--- config.mk ---
export PLATFORM = asap7
export DESIGN_NAME = reg_file_wb
export DESIGN_NICKNAME = d
export VERILOG_FILES = /design/src/rtl/reg_file_wb.sv
export SDC_FILE = /design/constraint.sdc
export NUM_CORES = 1
export LEC_CHECK = 0
export BUFFER_PORTS_ARGS = -buffer_cell BUFx2_ASAP7_75t_R
export CAP_MARGIN = 0
export CORE_MARGIN = 1
export CORE_UTILIZATION = 60
export CORNER = BC
export DETAILED_ROUTE_END_ITERATION = 10
export PLACE_DENSITY = 0.91
export SYNTH_ARGS = -nofsm -noshare
export SYNTH_HDL_FRONTEND = slang
export SYNTH_SLANG_ARGS = --single-unit
--- constraint.sdc ---
# times in ps, capacitances in fF
create_clock -name clk -period 1510 [get_ports clk]
set_input_delay 151 -clock clk [delete_from_list [all_inputs] [get_ports clk]]
set_output_delay 151 -clock clk [all_outputs]
set_load 2 [all_outputs]
--- src/rtl/reg_file_wb.sv ---
// 16 x 8 register file with ALU/load writeback arbitration,
// write-through read bypass and a per-register load scoreboard.
module reg_file_wb #(
  parameter int unsigned NUM_REGS = 16,
  parameter int unsigned DATA_W   = 8,
  parameter int unsigned PCT_IDX  = 1,
  parameter int unsigned LSB_IDX  = 2,
  parameter int unsigned MSB_IDX  = 3,
  parameter int unsigned PTN_IDX  = 4
) (
  input  logic                clk,
  input  logic                reset,
  input  logic [3:0]          rd_addr,
  output logic [DATA_W-1:0]   rf_reg_out,
  output logic [DATA_W-1:0]   rpct,
  output logic [DATA_W-1:0]   rlsb,
  output logic [DATA_W-1:0]   rmsb,
  output logic [DATA_W-1:0]   rptn,
  input  logic                wb_en,
  input  logic [3:0]          wb_addr,
  input  logic [DATA_W-1:0]   wb_data,
  input  logic                ld_issue,
  input  logic [3:0]          ld_issue_addr,
  input  logic                ld_valid,
  input  logic [3:0]          ld_addr,
  input  logic [DATA_W-1:0]   ld_data,
  output logic                ld_ready,
  output logic                rd_busy,
  output logic                issue_stall,
  output logic [NUM_REGS-1:0] sb_pending
);

  localparam logic [3:0] PCT_A = 4'(PCT_IDX);
  localparam logic [3:0] LSB_A = 4'(LSB_IDX);
  localparam logic [3:0] MSB_A = 4'(MSB_IDX);
  localparam logic [3:0] PTN_A = 4'(PTN_IDX);

  logic [DATA_W-1:0]   regs_q [NUM_REGS];
  logic [DATA_W-1:0]   regs_d [NUM_REGS];
  logic [NUM_REGS-1:0] sb_q;
  logic [NUM_REGS-1:0] sb_d;
  logic                ld_fire;

  assign ld_ready = ~wb_en;
  assign ld_fire  = ld_valid & ld_ready;

  // Only one write per cycle, so the next-state array doubles as the bypass view.
  always_comb begin
    regs_d = regs_q;
    if (wb_en) begin
      regs_d[wb_addr] = wb_data;
    end else if (ld_fire) begin
      regs_d[ld_addr] = ld_data;
    end
  end

  always_comb begin
    sb_d = sb_q;
    if (ld_fire) begin
      sb_d[ld_addr] = 1'b0;
    end
    if (ld_issue) begin
      sb_d[ld_issue_addr] = 1'b1;
    end
  end

  always_ff @(posedge clk or posedge reset) begin
    if (reset) begin
      for (int i = 0; i < int'(NUM_REGS); i++) begin
        regs_q[i] <= '0;
      end
      sb_q <= '0;
    end else begin
      regs_q <= regs_d;
      sb_q   <= sb_d;
    end
  end

  assign rf_reg_out = reset ? '0 : regs_d[rd_addr];
  assign rpct       = reset ? '0 : regs_d[PCT_A];
  assign rlsb       = reset ? '0 : regs_d[LSB_A];
  assign rmsb       = reset ? '0 : regs_d[MSB_A];
  assign rptn       = reset ? '0 : regs_d[PTN_A];

  assign sb_pending  = sb_q;
  assign issue_stall = sb_q[ld_issue_addr];
  assign rd_busy     = sb_q[rd_addr] &
                       ~(ld_fire & (ld_addr == rd_addr));

endmodule

==> results of run 1 <==
[cell type report]
type | instances | area [sq um] | area share [%]
flip-flops and latches | 144 | 54.59 | 33.21
well taps | 116 | 3.383 | 2.058
multi-input cells | 701 | 81.75 | 49.74
clock inverters | 11 | 1.166 | 0.7097
clock buffers | 20 | 3.849 | 2.342
repair buffers | 99 | 7.334 | 4.462
inverters | 133 | 5.978 | 3.637
tie cells | 144 | 6.299 | 3.832
[flip-flops by register name (all words and copies together), names as in the netlist]
name        flops
sb_pending     16
regs_q        128
[worst max-delay path, delay by kind of cell]
family | cells | cell delay, ps
compound gates | 4 | 141
buf+inv | 3 | 170
simple gates | 2 | 154
[metal layers]
metal	GRT usage, %	part of all wire (%)	up-vias
M1	-	-	4265
M7	0	0.050	-
M4	5.722	20	181
M5	3.335	3.0	15
M6	0	0.15	2
M2	33.04	27	6846
M3	30.96	50	1584
[worst max-delay path by stage]
stage / start / to / slack (ps) / cells after the start
after floorplan: reset / rf_reg_out[1] / 748 / 5
after global placement: wb_en / rf_reg_out[7] / 744 / 9
after detailed placement: wb_en / rf_reg_out[7] / 741 / 9
after CTS: wb_en / rf_reg_out[7] / 736 / 9
after global routing: wb_en / rf_reg_out[7] / 709 / 9
final: wb_en / rf_reg_out[7] / 714 / 9
[per-stage QoR]
| stage | setup WS (ps) | util (%) | power, uW | instance area (sq um) |
|---|---|---|---|---|
| 5_1_grt | 708.9 | 66.10 | 509.6 | 164.3 |
| 2_1_floorplan | 748.3 | - | 334.9 | 158.4 |
| 3_3_place_gp | 743.9 | 64.09 | 358.2 | 159.3 |
| 3_5_place_dp | 740.6 | 64.09 | 361.0 | 159.3 |
| 4_1_cts | 735.8 | 66.10 | 495.7 | 164.3 |
| 6_report | 714.2 | 66.10 | 498.9 | 164.3 |
[cells by family (layout without fill, tap and decap cells)]
group,count (synthesis),count (layout)
AOI/OAI and AO/OA,484,484
DFF,144,144
xor gates and xnor gates,3,3
and+or+nand+nor,214,214
buffers and inverters,242,263
other,1,144
[power breakdown]
part	leakage [uW]	switching (uW)	total [uW]	internal (uW)
clock network	0.00434	62.1	137	75.3
logic	0.0592	86.9	166	79.3
registers	0.0167	21.2	195	174
total	0.0802	170	499	329
[synth_stat cells (all sizes together)]
cell       instances  share of area, %
NAND2             47               2.7
AOI221             4              0.54
OAI22              8              0.77
TIEHI              1             0.029
OR4               18               1.2
AOI21             20               1.5
XOR2               3              0.32
OAI21             65               5.0
OR2               14              0.86
OA22              16               1.5
AND2              21               1.3
AO222             22               2.5
OA21              52               3.5
AO21              45               2.6
NOR3               2              0.21
DFFASRHQN        144                36
OA222             22               2.5
BUF              109               6.4
OR5                2              0.15
AO32              20               1.5
AND5               2              0.15
AO22               3              0.26
AOI211             4              0.46
AO31               1              0.15
AO221             32               3.1
NOR2              41               2.4
AND4              27               1.8
AOI22             66               6.3
AND3              17               1.0
OR3               23               1.3
OA211            104               8.0
INV              133               3.9
==> impl_metrics.toml, run 1 <==
[outcome]
status = "finished clean"

[power_and_ir_drop]
pwr_density_cell_nw_per_um2 = 3036
vdd.ir_drop.worst_mv = 1.320
p_leak_uw = 0.08020

[logic_synthesis]
synthDistinctLibCells = 43
syn_inst = 1088
synth_compound_area_share_pct = 40.28
synthSimpleGateAreaFrac_pct = 13.15
yosys_warnings = 1
synth_comb_area_leader = "compound AO/OA/AOI/OAI gates"
synth_fa_ha_area_share_pct = 0
ys_ff_latch = 144
synth.avg_cell_area_sq_um = 0.1398
syn_area_sq_um = 152.1
yosysSeqAreaShare_pct = 35.89
synthXorXnorAreaFrac_pct = 0.3163

[worst_setup_path]
r2r_setup_slack_ps = 1401
worstSetupStartpointType = "primary input"
cp_max_fo = 58
rr_worst_depth = 3
worstPathRequired_ps = 1359
end_kind = "output pin"
critical-path-max-stage-delay_ps = 118
slowest_stage = "AND4x1"
worstPathArrival_ps = 645
path_class = "primary input to output pin"
crit_chain = "BUFx2 -> INVx2 -> AND4x1 -> AO32x1 -> OA211x2 -> OA211x2 -> OR5x1 -> OAI21x1 -> BUFx2"
r2r_end = "regs_q[29]$_DFF_PP0_"
r2r_start = "regs_q[29]$_DFF_PP0_"

[floorplanning]
io_pins = 96
std_cell_rows = 58
die-area_sq_um = 321.2
core_sq_um = 248.6
die_y_um = 17.92
start_util_pct = 61.18
die_x_um = 17.92

[timing]
fin_crit_sh_pct = 52.70
skew_ps = 0
tightest_slew_ps = 288.6
timing.fmax_mhz = 1257
finalHoldViolCount = 0
finalMaxSlewViolations = 0
rsz0062_at_grt = "no"
max_slew_margin_pct = 9.821
setup_viol = 0
final.setup.tns_ps = 0
period_minus_slack_ps = 795.8
whs_ps = 37.62

[layout]
antenna_cells = 0
finalNetCount = 1277
final_cell_mix = "144 x DFFASRHQNx1, 144 x TIEHIx1, 124 x INVx1, 104 x OA211x2, 96 x BUFx2"
area_delta_synth_final_pct = 8.042
layout-drive-gt1-share_pct = 32.19
finalNonFillerCells = 1368
fillers = 1198

[drt]
via_count = 12890
routedLengthm2_um = 1068
drt_iter0_drc = 500
wl_m4_um = 803
wl_m3_um = 2026
viasPerCell = 9.425
routed_wl_um = 4027
drc = 0
wl_per_cell_um = 2.944
drt_pre_antenna_iters = 5
ant_nets = 0

[global_route]
gr-total-overflow = 0
grt_usage_pct = 14.93
grt_max_degree = 117
grt_first_pass_wirelength_um = 6067
grt_pass1_vias = 10950

[hold_path]
whs_path_depth = 1
worstHoldStart = "regs_q[32]$_DFF_PP0_"
hold_path_class = "register to register"
holdPathEnd = "regs_q[32]$_DFF_PP0_"

[cts]
cts_tree = "built"
cts_max_level = 4
clk_pin_slew_ps = 12
postCtsSetupRepairBufs = 0
clk_latency_ps = 64
ctsResizeCount = 0
ctsRootBufferMaster = "BUFx4"
clock_path_buffers = 2
cts.sinks = 144
cts_buffers = 17
cts_hold_buf = 0

[placed_design]
gp_congestion = 0.6266
dpl.hpwl_um = 2851
dp.cells = 1337
io_buffers = 95

[job]
maxCapViolCount = 0
No activity file was read; power rests on OpenSTA's default activity.
==> inputs of run 2 (changes only) <==
==> constraint.sdc (replaced) <==
# times in ps, capacitances in fF
create_clock -name clk -period 760 [get_ports clk]
set_input_delay 76 -clock clk [delete_from_list [all_inputs] [get_ports clk]]
set_output_delay 76 -clock clk [all_outputs]
set_load 2 [all_outputs]
==> impl_metrics.toml, run 2 (same netlist as run 1, synthesis figures left out) <==
[floorplanning]
die_x_um = 17.92
die-area_sq_um = 321.2
std_cell_rows = 58
core_sq_um = 248.6
die_y_um = 17.92
io_pins = 96
start_util_pct = 61.18

[timing]
rsz0062_at_grt = "no"
timing.fmax_mhz = 1977
period_minus_slack_ps = 505.8
max_slew_margin_pct = 34.83
fin_crit_sh_pct = 66.55
finalMaxSlewViolations = 0
finalHoldViolCount = 0
final.setup.tns_ps = 0
setup_viol = 0
skew_ps = 0
tightest_slew_ps = 208.5

[layout]
area_delta_synth_final_pct = 8.578
finalNonFillerCells = 1371
final_cell_mix = "144 x DFFASRHQNx1, 144 x TIEHIx1, 124 x INVx1, 104 x OA211x2, 96 x BUFx2"
finalNetCount = 1279
antenna_cells = 0
largest_register = "regs_q"
largest_register_ffs = 128
layout-drive-gt1-share_pct = 32.35

[placed_design]
dp.cells = 1339
io_buffers = 95
gp_congestion = 0.6250
dpl.hpwl_um = 2927

[drt]
ant_nets = 0
wl_m4_um = 886
viasPerCell = 9.593
via_count = 13150
drt_pre_antenna_iters = 4
drt_iter0_drc = 511
drc = 0
wl_m3_um = 2100
routedLengthm2_um = 1019
routed_wl_um = 4191
wl_per_cell_um = 3.057

[worst_setup_path]
cp_max_fo = 35
rr_worst_depth = 3
r2r_setup_slack_ps = 650
crit_chain = "BUFx2 -> INVx2 -> AND3x1 -> AO32x1 -> OA211x2 -> OA211x2 -> OR5x1 -> OAI21x1 -> BUFx2"
path_buf_inv = 3
worstPathArrival_ps = 430
worstSetupStartpointType = "primary input"
worstPathRequired_ps = 684
slowest_stage = "AND3x1"
r2r_end = "regs_q[27]$_DFF_PP0_"
path_class = "primary input to output pin"
end_kind = "output pin"
r2r_start = "regs_q[27]$_DFF_PP0_"
critPathTopFamily = "compound AO/OA/AOI/OAI gates"
critical-path-max-stage-delay_ps = 90

[hold_path]
whs_path_depth = 3
worstHoldStart = "ld_issue_addr[1]"
holdPathEnd = "sb_pending[12]$_DFF_PP0_"
hold_path_class = "primary input to register"

[cts]
cts_buffers = 17
clock_path_buffers = 2
clk_pin_slew_ps = 12
postCtsSetupRepairBufs = 0
ctsResizeCount = 0
cts.sinks = 144
clk_latency_ps = 64
cts_hold_buf = 0
cts_tree = "built"
cts_max_level = 4
ctsRootBufferMaster = "BUFx4"

[power_and_ir_drop]
p_leak_uw = 0.08057
vdd.ir_drop.worst_mv = 3.310
pwr_density_cell_nw_per_um2 = 6095
total_power_uw = 1007

[job]
maxCapViolCount = 0

[global_route]
grt_max_degree = 109
grt_pass1_vias = 11080
grt_usage_pct = 15.26
grt_first_pass_wirelength_um = 6182
gr-total-overflow = 0

[outcome]
status = "finished clean"
-- run 2: cell count changes in the layout (fill, tap and decap cells not counted) --
cell / delta
INVx3: -5
INVx4: +3
BUFx3: +2
CKINVDCx5p33: +2
INVx5: +1
-- run 2: worst max path at each step --
stage / from / to / depth (start not counted)
finish: wb_en / rf_reg_out[7] / 9
global route: wb_en / rf_reg_out[7] / 9
CTS: wb_en / rf_reg_out[7] / 9
detailed placement: wb_en / rf_reg_out[7] / 9
global placement: wb_en / rf_reg_out[7] / 9
floorplan: reset / rf_reg_out[1] / 5
-- run 2: power by group --
| group | total [uW] | internal [uW] | leakage (uW) | switching (uW) |
|---|---|---|---|---|
| Sequential | 388 | 346 | 0.0167 | 42.7 |
| Clock | 285 | 152 | 0.00457 | 133 |
| Combinational | 333 | 157 | 0.0593 | 175 |
| Total | 1010 | 655 | 0.0806 | 351 |
-- run 2: cell type report --
class | instances | area [sq um]
flip-flops and latches | 144 | 54.59
inverters | 133 | 5.978
tie cells | 144 | 6.299
well taps | 116 | 3.383
clock buffers | 20 | 3.849
repair buffers | 101 | 7.509
multi-input cells | 701 | 81.75
clock inverters | 12 | 1.808
fillers | 1127 | 83.46
-- run 2: worst min-delay path, cell delays in order --
cell     delay [ps]
BUFx2            16
OR4x1            13
OAI21x1           5
-- run 2: per-stage QoR --
step	setup WS [ps]	cell area, sq um	hold slack [ps]	util (%)
4_1_cts	264.0	165.2	34.80	66.43
5_1_grt	253.7	165.2	34.89	66.43
6_report	254.2	165.2	34.73	66.43
3_5_place_dp	263.6	159.5	37.51	64.16
2_1_floorplan	148.3	158.4	36.14	-
3_3_place_gp	267.8	159.5	37.03	64.16
-- run 2: routing by layer --
layer  vias to the layer above  share of wire [%]  track usage [%]
M7                           -                  0                0
M3                        1832                 50            31.56
M2                        6786                 24            33.46
M6                           0               0.60           0.3484
M1                        4270                  -                -
M4                         243                 21            5.685
M5                          21                3.8            3.826
==> inputs of run 3 (changes only) <==
--- a/config.mk
+++ b/config.mk
@@ -5,13 +5,14 @@
 export SDC_FILE = /design/constraint.sdc
 export NUM_CORES = 1
 export LEC_CHECK = 0
+export ABC_AREA = 1
 export BUFFER_PORTS_ARGS = -buffer_cell BUFx2_ASAP7_75t_R
 export CAP_MARGIN = 0
 export CORE_MARGIN = 1
-export CORE_UTILIZATION = 60
+export CORE_UTILIZATION = 56
 export CORNER = BC
 export DETAILED_ROUTE_END_ITERATION = 10
-export PLACE_DENSITY = 0.91
+export PLACE_DENSITY = 0.88
 export SYNTH_ARGS = -nofsm -noshare
 export SYNTH_HDL_FRONTEND = slang
 export SYNTH_SLANG_ARGS = --single-unit
==> constraint.sdc (replaced) <==
# times in ps, capacitances in fF
create_clock -name clk -period 425 [get_ports clk]
set_input_delay 42.5 -clock clk [delete_from_list [all_inputs] [get_ports clk]]
set_output_delay 42.5 -clock clk [all_outputs]
set_load 2 [all_outputs]
==> impl_metrics.toml, run 3 <==
[global_route]
grt_pass1_vias = 14350
grt_usage_pct = 14.51
groute.layer.m4.usage_pct = 4.835
use_m2_pct = 33.43
grt_max_degree = 94
gr-total-overflow = 0
top_usage_layer = "M2"
grt_first_pass_wirelength_um = 7927
m3_usage_pct = 29.68

[logic_synthesis]
syn_inst = 1647
ys_ff_latch = 144
synthTopCellsByCount = "292 x OAI21x1, 265 x NAND2x1, 249 x AOI21x1"
synth_top_flop_cell = "DFFASRHQNx1"
yosysTopAreaCell = "DFFASRHQNx1"
netlist.area_leader.share_pct = 27.04
synthDistinctLibCells = 29
yosysMostFrequentCell = "OAI21x1"
yosysSeqAreaShare_pct = 27.04
syn_area_sq_um = 201.9
yosys_warnings = 1
async_reset_ff_share_pct = 100.0
synth.avg_cell_area_sq_um = 0.1226
synth_area_leaders = "DFFASRHQNx1 27%, OAI21x1 17%, AOI21x1 14%, NAND2x1 11%, NAND3x1 4.7%"

[outcome]
violations = "max-slew violations"
status = "finished with violations"

[layout]
final_common_cell = "OAI21x1"
largest_register = "regs_q"
largest_register_ffs = 128
final_cell_mix = "292 x OAI21x1, 265 x NAND2x1, 249 x AOI21x1, 196 x INVx1"
finalNonFillerCells = 1973
finalNetCount = 1857
layout-drive-gt1-share_pct = 16.20
antenna_cells = 0
fillers = 1716
design_area_sq_um = 217.5
area_delta_synth_final_pct = 7.726

[drt]
routed_wl_um = 5231
wl_per_cell_um = 2.651
drt_iter0_drc = 352
drc = 0
wl_m4_um = 990
routedLengthm2_um = 1489
viasPerCell = 8.177
drt_pre_antenna_iters = 6
wl_m3_um = 2605
via_count = 16130
ant_nets = 0

[worst_setup_path]
worstSetupStartpointType = "primary input"
worstPathRequired_ps = 383
path_class = "primary input to output pin"
worstPathArrival_ps = 357
end_kind = "output pin"
cp_max_fo = 88

[placed_design]
io_buffers = 95
dp.cells = 1934
gp_congestion = 0.6244
post_dp_cell_area_sq_um = 212.0
dpl.hpwl_um = 3753

[power_and_ir_drop]
pwr_density_cell_nw_per_um2 = 9253
p_leak_uw = 0.1061
total_power_uw = 2013
vdd.ir_drop.worst_mv = 4.041

[cts]
cts_hold_buf = 7
ctsResizeCount = 0
cts_max_level = 4
cts.sinks = 144
clk_pin_slew_ps = 11
postCtsSetupRepairBufs = 0
clk_latency_ps = 64
ctsRootBufferMaster = "BUFx4"
clock_path_buffers = 2
cts_tree = "built"
cts_buffers = 17

[floorplanning]
die_y_um = 20.99
die-area_sq_um = 440.5
start_util_pct = 56.36
die_x_um = 20.99
std_cell_rows = 70
core_sq_um = 358.2
io_pins = 96

[timing]
finalHoldViolCount = 0
final.setup.tns_ps = 0
tightest_slew_ps = 346.0
skew_ps = 0
period_minus_slack_ps = 399.2
setup_viol = 0
max_slew_margin_pct = -8.133
rsz0062_at_grt = "no"
finalMaxSlewViolations = 29
whs_ps = 5.151
fin_crit_sh_pct = 93.93
timing.fmax_mhz = 2505

[hold_path]
hold_path_class = "primary input to async pin"

[job]
maxCapViolCount = 0
## run 3: changes by cell type after synthesis, sizes merged, moves of 47 or more
cell	before	now
AND2	21	68
AOI21	20	249
AOI22	66	0
INV	133	205
NAND2	47	272
NAND3	0	59
OA211	104	1
OAI21	65	292
## run 3: metal layers
layer	part of all wire (%)	vias to the layer above
M1	-	5612
M2	28	8719
M3	50	1663
M4	19	131
M5	2.6	7
M6	0.057	2
M7	0.11	-
## run 3: area by class of cell
type	instances	area (sq um)	area share [%]
Timing Repair Buffer	141	11.08	5.095
Multi-Input combinational cell	1167	127.3	58.51
Tie cell	144	6.299	2.896
Sequential cell	144	54.59	25.10
Inverter	205	9.171	4.216
Clock buffer	21	4.082	1.877
Clock inverter	11	0.9477	0.4357
Tap cell	140	4.082	1.877
## run 3: cell families (layout without fill, tap and decap cells)
logic type      Yosys count  in the layout  synth area share [%]
compound gates          642            642                 36.42
simple gates            521            521                 26.29
buf+inv                 335            378                 9.915
flops                   144            144                 27.04
xor+xnor                  4              4                0.3177
other cells               1            144               0.02166
## run 3: path summary, 6_finish.rpt
| path | slack, ps | end | depth (start not counted) | from |
|---|---|---|---|---|
| max in group asynchronous | 288 | regs_q[33]$_DFF_PP0_ | 4 | reset |
| min in group clk | 11 | sb_pending[0]$_DFF_PP0_ | 3 | ld_issue |
| max | 26 | rf_reg_out[6] | 12 | wb_en |
| min | 5 | regs_q[19]$_DFF_PP0_ | 3 | reset |
| min reg2reg | 51 | regs_q[40]$_DFF_PP0_ | 3 | regs_q[40]$_DFF_PP0_ |
| max reg2reg | 298 | regs_q[107]$_DFF_PP0_ | 5 | regs_q[107]$_DFF_PP0_ |
## run 3: worst max-delay path: stages
cell	delay, ps
BUFx2	18
INVx6	9
BUFx6f	23
AOI21x1	43
OAI21x1	17
OAI21x1	11
OAI21x1	10
NOR2x1	11
OAI21x1	10
NAND2x1	16
AOI21x1	11
BUFx2	21
## run 3: power by group
part	leakage, uW	switching [uW]	internal [uW]
logic	0.0844	532	316
clock network	0.00456	235	283
registers	0.0172	63.1	583
## run 3: metrics by stage
step,worst slack (ps),util [%]
2_1_floorplan,118.5,-
3_3_place_gp,69.63,59.17
3_5_place_dp,67.43,59.17
4_1_cts,67.37,60.72
5_1_grt,52.11,60.72
6_report,25.81,60.72
